**src/rtl/seq_nr_divider.sv**
```systemverilog
// Sequential unsigned non-restoring divider: one quotient bit per clock,
// start/done handshake, divide-by-zero detection and final remainder correction.
module seq_nr_divider #(
  parameter int unsigned N = 8,
  parameter int unsigned M = 4
) (
  input  logic         clk,
  input  logic         rst_n,
  input  logic         start,
  input  logic [N-1:0] dividend,
  input  logic [M-1:0] divisor,
  output logic         busy,
  output logic         done,
  output logic [N-1:0] quotient,
  output logic [M-1:0] remainder,
  output logic         div_by_zero
);

  localparam int unsigned CW = $clog2(N + 1);

  typedef enum logic [1:0] {
    IDLE,
    ITER,
    CORR,
    DONE
  } state_t;

  state_t          state_q;
  logic   [M:0]    p_q;
  logic   [N-1:0]  q_q;
  logic   [M-1:0]  d_q;
  logic   [CW-1:0] cnt_q;
  logic            dz_q;
  logic            busy_q;
  logic            done_q;
  logic   [N-1:0]  quo_q;
  logic   [M-1:0]  rem_q;
  logic            dbz_q;

  logic   [M:0]    p_shift;
  logic   [M:0]    p_iter_d;
  logic   [N-1:0]  q_iter_d;
  logic   [M:0]    p_corr_d;

  // P wraps modulo 2^(M+1); the sign-driven add/subtract keeps the result in [-D, D).
  always_comb begin
    p_shift  = {p_q[M-1:0], q_q[N-1]};
    p_iter_d = p_q[M] ? (p_shift + {1'b0, d_q}) : (p_shift - {1'b0, d_q});
    q_iter_d = {q_q[N-2:0], ~p_iter_d[M]};
    p_corr_d = p_q[M] ? (p_q + {1'b0, d_q}) : p_q;
  end

  always_ff @(posedge clk or negedge rst_n) begin
    if (!rst_n) begin
      state_q <= IDLE;
      p_q     <= '0;
      q_q     <= '0;
      d_q     <= '0;
      cnt_q   <= '0;
      dz_q    <= 1'b0;
      busy_q  <= 1'b0;
      done_q  <= 1'b0;
      quo_q   <= '0;
      rem_q   <= '0;
      dbz_q   <= 1'b0;
    end else begin
      done_q <= 1'b0;
      case (state_q)
        IDLE: begin
          if (start) begin
            q_q     <= dividend;
            d_q     <= divisor;
            p_q     <= '0;
            cnt_q   <= CW'(N);
            dz_q    <= (divisor == '0);
            busy_q  <= 1'b1;
            state_q <= (divisor == '0) ? DONE : ITER;
          end
        end
        ITER: begin
          p_q   <= p_iter_d;
          q_q   <= q_iter_d;
          cnt_q <= cnt_q - CW'(1);
          if (cnt_q == CW'(1)) state_q <= CORR;
        end
        CORR: begin
          p_q     <= p_corr_d;
          state_q <= DONE;
        end
        DONE: begin
          // Results are published together with done; Q still holds the dividend on divide-by-zero.
          quo_q   <= dz_q ? '1 : q_q;
          rem_q   <= dz_q ? q_q[M-1:0] : p_q[M-1:0];
          dbz_q   <= dz_q;
          done_q  <= 1'b1;
          busy_q  <= 1'b0;
          state_q <= IDLE;
        end
        default: state_q <= IDLE;
      endcase
    end
  end

  assign busy        = busy_q;
  assign done        = done_q;
  assign quotient    = quo_q;
  assign remainder   = rem_q;
  assign div_by_zero = dbz_q;

endmodule

```
**config.mk**
```make
export PLATFORM = ihp-sg13g2
export DESIGN_NAME = seq_nr_divider
export DESIGN_NICKNAME = d
export VERILOG_FILES = /design/src/rtl/seq_nr_divider.sv
export SDC_FILE = /design/constraint.sdc
export NUM_CORES = 1
export LEC_CHECK = 0
export BUFFER_PORTS_ARGS = -buffer_cell sg13g2_buf_4
export CORE_MARGIN = 20
export CORE_UTILIZATION = 40
export CTS_CLUSTER_DIAMETER = 80
export CTS_CLUSTER_SIZE = 6
export DETAILED_ROUTE_END_ITERATION = 6
export HOLD_SLACK_MARGIN = 0.1
export PLACE_DENSITY = 0.67
export SLEW_MARGIN = 20
export SYNTH_ARGS = -nofsm -noshare
export SYNTH_HDL_FRONTEND = slang
export SYNTH_SLANG_ARGS = --single-unit
```
**constraint.sdc**
```tcl
create_clock -name clk -period 2.4 [get_ports clk]
set_clock_uncertainty 0.05 [all_clocks]
set_input_delay 0 -clock clk [delete_from_list [all_inputs] [get_ports clk]]
set_output_delay 0 -clock clk [all_outputs]
set_load 0.01 [all_outputs]
```
==> results.yml, run 1 <==
final_layout:
  stdcell_count: 325
  regArea_mm2: 0.00191
  nNetsFinal: 341
  area_growth_pct: 19.6
  drive_above_1_share_pct: 12.0
  diodes: 0
  fill_cells: 555
  multiInputGateArea_mm2: 0.00189
pwr:
  ir_worst_vdd_uv: 6590
  intPower_uw: 2050
  finalPower_uw: 3040
  power.density_mw_per_mm2: 623
  combPwrFrac_pct: 41.6
  power_frac_clock_pct: 9.3
  p_seq_share_pct: 49.1
  p_leak_uw: 0.314
  sw_frac_of_total_pct: 32.5
  p_sw_uw: 986
setup_path:
  r2r-end: "p_q[4]"
  rr_worst_depth: 7
  reg2reg_slack_ns: 0.89
  r2r_start: "d_q[0]"
  path_buf_inv: 1
  crit_type: "register to register"
  slowest_stage: "dfrbpq_1"
  cp-start-kind: "register"
  cp_max_fo: 8
  critPathArrivalTime_ns: 1.57
  end_kind: "register"
  crit_required_ns: 2.46
  cpMostUsedCell: "or4_1"
  critPathTopFamily: "simple AND/OR/NAND/NOR gates"
  crit_chain: "buf_1, o21ai_1, a221oi_1, or4_1, nand3_1, and2_1, or4_1"
  max_stage_delay_ns: 0.22
global_route:
  grt_max_degree: 9
  grt_pass1_wl_mm: 11.9
  grt_pass1_vias: 1992
  grt.overflow.total: 0
  antenna_found_initial: 0
  grt_usage_pct: 5.45
detailed_routing:
  ant_nets: 0
  vias: 2007
  wl_metal2_mm: 3.99
  wl_metal4_um: 170
  top_layer_used: "Metal5"
  wl_mm: 7.68
  drtPass1Iterations: 4
  via_per_inst: 6.18
  metal3_length_mm: 3.50
  drtIter0Drc: 116
  post_drt_wl_per_cell_um: 23.6
  drc: 0
sta:
  slew_headroom_pct: 85.9
  fin_hold_ws_ns: 0.238
  rsz0062_at_grt: "no"
  slew_viol_final: 0
  setup_tns_ns: 0
  worst_slew_pin_slew_ns: 0.353
  max_freq_mhz: 663
  setup_slack_ns: 0.891
  final-setup-viol-count: 0
  final-hold-violation-count: 0
  finalCritPeriodShare_pct: 62.9
  period_minus_slack_ns: 1.51
  drv_fanout: 0
place:
  portBuffers: 29
  dp_slack_ns: 0.912
  routabilityCongestion: 0.495
  dp_cells: 300
  hpwlAfterDp_mm: 5.89
floorplan:
  die_w_um: 141
  start_util_pct: 42.9
  die_y_um: 141
  fp-row-count: 25
  nWellTaps: 0
  core_area_mm2: 0.00948
  num_io_pins: 30
  dieArea_mm2: 0.0199
clock_network:
  cts-buffers-inserted: 9
  clk_latency_ns: 0.23
  htree_num_levels: 3
  tritoncts: "done"
  clkSinkCount: 39
  cts.repair.resized: 0
  cts_root_buffer: "buf_4"
  cts_hold_buf: 15
  clockBufferDepth: 2
  path_clk_slew_ns: 0.04
  postCtsSetupRepairBufs: 0
synth:
  ys_seq_area_share_pct: 46.9
  ys_types: 26
  netlist_instances: 266
  synth-warning-count: 1
  ys_seq_elements: 39
  syn_nets: 281
  syn_area_per_cell_um2: 15.3
  syn_area_mm2: 0.00407
worst_hold_path:
  hp-class: "register to register"
  min_path_cells: 2
  holdPathEnd: "remainder[1]"
  hp-start: "remainder[1]"
run:
  maxCapViolCount: 0
status:
  status: "finished clean"
-- per-layer routing --
metal / up-vias / track usage [%]
Metal5: - / 0
Metal4: 4 / 0
Metal3: 32 / 8.98
Metal2: 911 / 13.3
Metal1: 1060 / -
-- power by group through the flow --
stage	clock [µW]	sequential [µW]	combinational (µW)
floorplan	0	1450	933
global placement	0	1490	1230
detailed placement	0	1500	1250
CTS	293	1490	1270
global route	317	1520	1400
finish	282	1490	1260
-- logic make-up (layout without fill, tap and decap cells) --
| logic type | Yosys count | after routing | synth area share, % |
|---|---|---|---|
| flip-flops | 39 | 39 | 46.9 |
| buffers and inverters | 38 | 97 | 6.77 |
| AND/OR/NAND/NOR | 97 | 97 | 21.0 |
| AO/OA/AOI/OAI | 70 | 70 | 16.5 |
| XOR/XNOR | 11 | 11 | 3.92 |
| multiplexers | 11 | 11 | 4.90 |
-- registers in the layout (all words and copies together) (netlist names) --
signal	flops
div_by_zero	1
busy	1
state_q	2
cnt_q	4
remainder	4
done	1
q_q	8
quotient	8
p_q	5
dz_q	1
d_q	4
-- synthesized netlist by cell type, drive strengths merged --
| cell type | count | area share (%) |
|---|---|---|
| dfrbpq | 39 | 47 |
| a21oi | 31 | 6.9 |
| o21ai | 29 | 6.5 |
| inv | 23 | 3.1 |
| nand2 | 22 | 3.9 |
| nor2 | 21 | 3.7 |
| nor3 | 18 | 4.0 |
| buf | 15 | 3.7 |
| mux2 | 11 | 4.9 |
| and2 | 9 | 2.0 |
| xnor2 | 8 | 2.9 |
| and3 | 5 | 1.6 |
| nand3 | 5 | 1.1 |
| nor4 | 5 | 1.3 |
| a221oi | 4 | 1.4 |
| a22oi | 4 | 1.1 |
| or2 | 4 | 0.89 |
| or3 | 3 | 0.94 |
| xor2 | 3 | 1.1 |
| a21o | 2 | 0.62 |
| nor2b | 2 | 0.45 |
| or4 | 2 | 0.71 |
| nand3b | 1 | 0.31 |
-- final cells by class --
type,count,area share (%)
Multi-Input combinational cell,189,38.7
Sequential cell,39,39.2
Inverter,23,2.61
Timing Repair Buffer,64,16.7
Clock buffer,9,2.68
Clock inverter,1,0.112
-- through the flow --
step	area [µm²]	utilization [%]
5_1_grt	4870	51.4
3_3_place_gp	4490	47.3
3_5_place_dp	4490	47.3
6_report	4870	51.4
4_1_cts	4870	51.4
2_1_floorplan	4070	-
-- worst max-delay path by stage --
stage	from	to	slack, ns	cells after the start
final	d_q[0]	p_q[4]	0.89	7
after global routing	d_q[0]	p_q[4]	0.82	7
after CTS	d_q[0]	p_q[4]	0.90	7
after detailed placement	d_q[0]	p_q[4]	0.91	7
after global placement	d_q[1]	p_q[4]	1.0	7
after floorplan	p_q[4]	p_q[4]	1.13	6
-- cells in the final DEF (no fill, tap or decap) --
cell type       n
dfrbpq_1       39
buf_4          38
a21oi_1        31
o21ai_1        29
inv_1          23
nand2_1        22
nor2_1         21
buf_1          20
nor3_1         18
dlygate4sd3_1  15
mux2_1         11
and2_1          9
xnor2_1         8
and3_1          5
nand3_1         5
nor4_1          5
or2_1           4
a221oi_1        4
a22oi_1         4
xor2_1          3
or3_1           3
or4_1           2
nor2b_1         2
a21o_1          2
inv_2           1
nand3b_1        1
-- worst reg2reg max path: stages, from the launching register on --
cell and delay (ns):
dfrbpq_1 0.22, buf_1 0.17, o21ai_1 0.08, a221oi_1 0.19, or4_1 0.16, nand3_1 0.20, and2_1 0.13, or4_1 0.19
(Power assumes the default switching activity.)
==> run 2, diff against run 1 <==
clock period = 1.45 ns   (was 2.4 ns; I/O delays follow)
==> results.yml, run 2 (synthesis gave the netlist of run 1 again) <==
clock_network:
  cts_root_buffer: "buf_4"
  clockBufferDepth: 2
  htree_num_levels: 3
  path_clk_slew_ns: 0.04
  clk_latency_ns: 0.23
  postCtsSetupRepairBufs: 0
  clkSinkCount: 39
  tritoncts: "done"
  cts-buffers-inserted: 9
detailed_routing:
  vias: 2068
  wl_metal2_mm: 4.00
  ant_nets: 0
  via_per_inst: 6.14
  wl_metal4_um: 187
  drtPass1Iterations: 4
  metal3_length_mm: 3.59
  wl_mm: 7.77
  post_drt_wl_per_cell_um: 23.1
  drtIter0Drc: 117
  drc: 0
setup_path:
  cpMostUsedCell: "or4_1"
  cp-start-kind: "register"
  cp_max_fo: 5
  critPathArrivalTime_ns: 1.42
  crit_required_ns: 1.51
  slowest_stage: "dfrbpq_1"
  end_kind: "register"
  crit_type: "register to register"
  crit_chain: "or2_1, a221oi_1, or4_1, nand3_1, buf_1, nor3_1, or4_1"
  max_stage_delay_ns: 0.23
sta:
  worst_slew_pin_slew_ns: 0.294
  finalCritPeriodShare_pct: 93.7
  fin_hold_ws_ns: 0.237
  slew_viol_final: 0
  max_freq_mhz: 736
  setup_slack_ns: 0.0914
  drv_fanout: 0
  final-hold-violation-count: 0
  setup_tns_ns: 0
  slew_headroom_pct: 88.3
  period_minus_slack_ns: 1.36
  final-setup-viol-count: 0
  rsz0062_at_grt: "no"
status:
  status: "finished clean"
global_route:
  grt_pass1_wl_mm: 12.2
  grt_max_degree: 9
  grt_usage_pct: 5.54
  grt.overflow.total: 0
  grt_pass1_vias: 2067
  antenna_found_initial: 0
place:
  hpwlAfterDp_mm: 5.98
  routabilityCongestion: 0.499
  dp_cells: 312
  dp_slack_ns: 0.101
  portBuffers: 29
floorplan:
  dieArea_mm2: 0.0199
  fp-row-count: 25
  core_area_mm2: 0.00948
  start_util_pct: 42.9
  num_io_pins: 30
  nWellTaps: 0
  die_y_um: 141
  die_w_um: 141
final_layout:
  area_growth_pct: 22.2
  final_cell_mix: "buf_4 (39), dfrbpq_1 (38), a21oi_1 (30)"
  final_common_cell: "buf_4"
  nNetsFinal: 353
  multiInputGateArea_mm2: 0.00189
  drive_above_1_share_pct: 13.1
  diodes: 0
  fill_cells: 553
  stdcell_count: 337
  regArea_mm2: 0.00191
pwr:
  p_leak_uw: 0.308
  ir_worst_vdd_uv: 7790
  power.density_mw_per_mm2: 1030
run:
  maxCapViolCount: 0
worst_hold_path:
  hp-class: "register to register"
run 2: routing by layer:
metal,part of all wire (%),vias up,GRT usage [%]
Metal1,-,1094,-
Metal2,51,925,13.1
Metal3,46,49,9.44
Metal4,2.4,0,0
Metal5,0,-,0
run 2: area by class of cell:
type	count	share of cell area (%)
Sequential cell	39	38.4
Multi-Input combinational cell	189	38.0
Timing Repair Buffer	76	18.3
Clock buffer	9	2.63
Inverter	23	2.55
Clock inverter	1	0.109
run 2: path summary, 6_finish.rpt:
path	start	endpoint	slack, ns	cells past startpoint
setup / recovery	p_q[4]	p_q[4]	0.09	7
hold / removal	remainder[0]	remainder[0]	0.24	2
setup reg to reg	p_q[4]	p_q[4]	0.09	7
hold reg to reg	remainder[0]	remainder[0]	0.24	2
max in group asynchronous	rst_n	p_q[0]	0.63	4
min in group asynchronous	rst_n	cnt_q[0]	0.30	2
run 2: worst max-delay path, delay by kind of cell (launching register included):
family	cells	cell delay (ns)
and+or+nand+nor	5	0.62
DFF	1	0.23
AOI/OAI and AO/OA	1	0.22
buffers and inverters	1	0.12
run 2: per-stage QoR:
step           power, µW  utilization, %  cell area, µm²
2_1_floorplan       3940               -            4070
6_report            5110            52.5            4980
3_5_place_dp        4620            48.4            4580
5_1_grt             5450            52.5            4980
3_3_place_gp        4570            48.4            4580
4_1_cts             5110            52.4            4970
run 2: power by group:
part | switching, µW | internal [µW]
clock network | 236 | 229
logic | 1120 | 1050
registers | 300 | 2170
run 2: timing repair:
action | 4_1_cts | 5_1_grt
gates resized for setup | 0 | 3
hold buffers | 15 | 0
setup endpoints to repair | 0 | 2
endpoints found under the hold margin | 27 | 0
==> run 3, diff against run 2 <==
==> constraint.sdc (replaced) <==
create_clock -name clk -period 1.45 [get_ports clk]
set_clock_uncertainty 0.05 [all_clocks]
set_input_delay 0.0725 -clock clk [delete_from_list [all_inputs] [get_ports clk]]
set_output_delay 0.0725 -clock clk [all_outputs]
set_load 0.01 [all_outputs]
==> results.yml, run 3 (synthesis gave the netlist of run 1 again) <==
floorplan:
  nWellTaps: 0
  num_io_pins: 30
  fp-row-count: 25
  die_y_um: 141
  dieArea_mm2: 0.0199
  core_area_mm2: 0.00948
  die_w_um: 141
  start_util_pct: 42.9
sta:
  max_freq_mhz: 732
  period_minus_slack_ns: 1.37
  final-setup-viol-count: 0
  finalCritPeriodShare_pct: 94.2
  rsz0062_at_grt: "no"
  worst_slew_pin_slew_ns: 0.307
  drv_fanout: 0
  slew_viol_final: 0
  slew_headroom_pct: 87.8
  final-hold-violation-count: 0
  setup_tns_ns: 0
clock_network:
  clkSinkCount: 39
  cts_root_buffer: "buf_4"
  clockBufferDepth: 2
  clk_latency_ns: 0.23
  htree_num_levels: 3
  path_clk_slew_ns: 0.04
  tritoncts: "done"
  cts-buffers-inserted: 9
place:
  portBuffers: 29
  hpwlAfterDp_mm: 6.02
  dpl-instance-area_mm2: 0.00458
  routabilityCongestion: 0.499
run:
  maxCapViolCount: 0
setup_path:
  cp_max_fo: 5
  crit_required_ns: 1.51
  critPathArrivalTime_ns: 1.42
  end_kind: "register"
  cp-start-kind: "register"
  crit_type: "register to register"
final_layout:
  fin_area_mm2: 0.00495
  multiInputGateArea_mm2: 0.00189
  regArea_mm2: 0.00191
  nNetsFinal: 353
  final_common_cell: "dfrbpq_1"
  fill_cells: 556
  drive_above_1_share_pct: 12.2
  area_growth_pct: 21.6
  final_cell_mix: "dfrbpq_1 (39), buf_4 (38), a21oi_1 (31), buf_1 (31), o21ai_1 (29)"
  diodes: 0
pwr:
  ir_worst_vdd_uv: 9780
  power.density_mw_per_mm2: 1030
  p_leak_uw: 0.310
detailed_routing:
  via_per_inst: 6.09
  post_drt_wl_per_cell_um: 23.0
  ant_nets: 0
  drtPass1Iterations: 4
  drtIter0Drc: 118
  drc: 0
  vias: 2051
  wl_mm: 7.74
status:
  status: "finished clean"
global_route:
  grt_max_degree: 9
  grt.overflow.total: 0
  antenna_found_initial: 0
  grt_pass1_wl_mm: 12.1
  grt_pass1_vias: 2008
  grt_usage_pct: 5.48
worst_hold_path:
  hp-class: "input port to register"
[run 3: area by class of cell]
cell class	count	area share (%)
clock buffers	9	2.64
flip-flops and latches	39	38.6
multi-input cells	189	38.1
inverters	23	2.57
repair buffers	76	18.0
clock inverters	1	0.110
[run 3: path summary, 6_finish.rpt]
path                                    from      endpoint  slack, ns  cells after the start
worst max-delay path                  p_q[4]        p_q[4]       0.08                      6
worst min-delay path             dividend[0]        q_q[0]       0.15                      5
worst max register to register        p_q[4]        p_q[4]       0.08                      6
worst min register to register  remainder[3]  remainder[3]       0.24                      2
max in group asynchronous              rst_n  remainder[2]       0.60                      4
min in group asynchronous              rst_n        q_q[4]       0.37                      2
[run 3: through the flow]
step,worst slack (ns),util [%],hold slack [ns],total power [µW],std cells
6_report,0.0844,52.2,0.149,5100,337
3_5_place_dp,0.0746,48.4,0.222,4630,313
5_1_grt,0.00142,52.2,0.145,5450,337
3_3_place_gp,0.105,48.4,0.215,4570,313
4_1_cts,0.0627,52.2,0.137,5120,337
2_1_floorplan,0.179,-,0.120,3940,266
[run 3: critical path, stage by stage, from the launching register on]
cell      delay, ns
dfrbpq_1       0.24
or2_1          0.13
a221oi_1       0.20
or4_1          0.15
and3_1         0.13
mux2_1         0.16
or4_1          0.18
[run 3: where the power goes]
group          internal (µW)  switching (µW)  total [µW]
combinational           1040            1120        2170
sequential              2170             301        2470
clock                    229             228         457
total                   3440            1650        5100
[run 3: timing repair]
| item | CTS | global route |
|---|---|---|
| hold buffers | 14 | 0 |
| setup buffers | 0 | 0 |
| resized for setup | 0 | 1 |
| endpoints found under the setup margin | 0 | 2 |
| endpoints found under the hold margin | 18 | 0 |
[run 3: per-layer routing]
metal | GRT usage (%) | part of all wire [%] | routed length, µm | vias to the layer above
Metal5 | 0 | 0 | 0 | -
Metal4 | 0 | 2.1 | 166 | 0
Metal3 | 9.16 | 46 | 3560 | 37
Metal2 | 13.3 | 52 | 4010 | 921
Metal1 | - | - | - | 1093
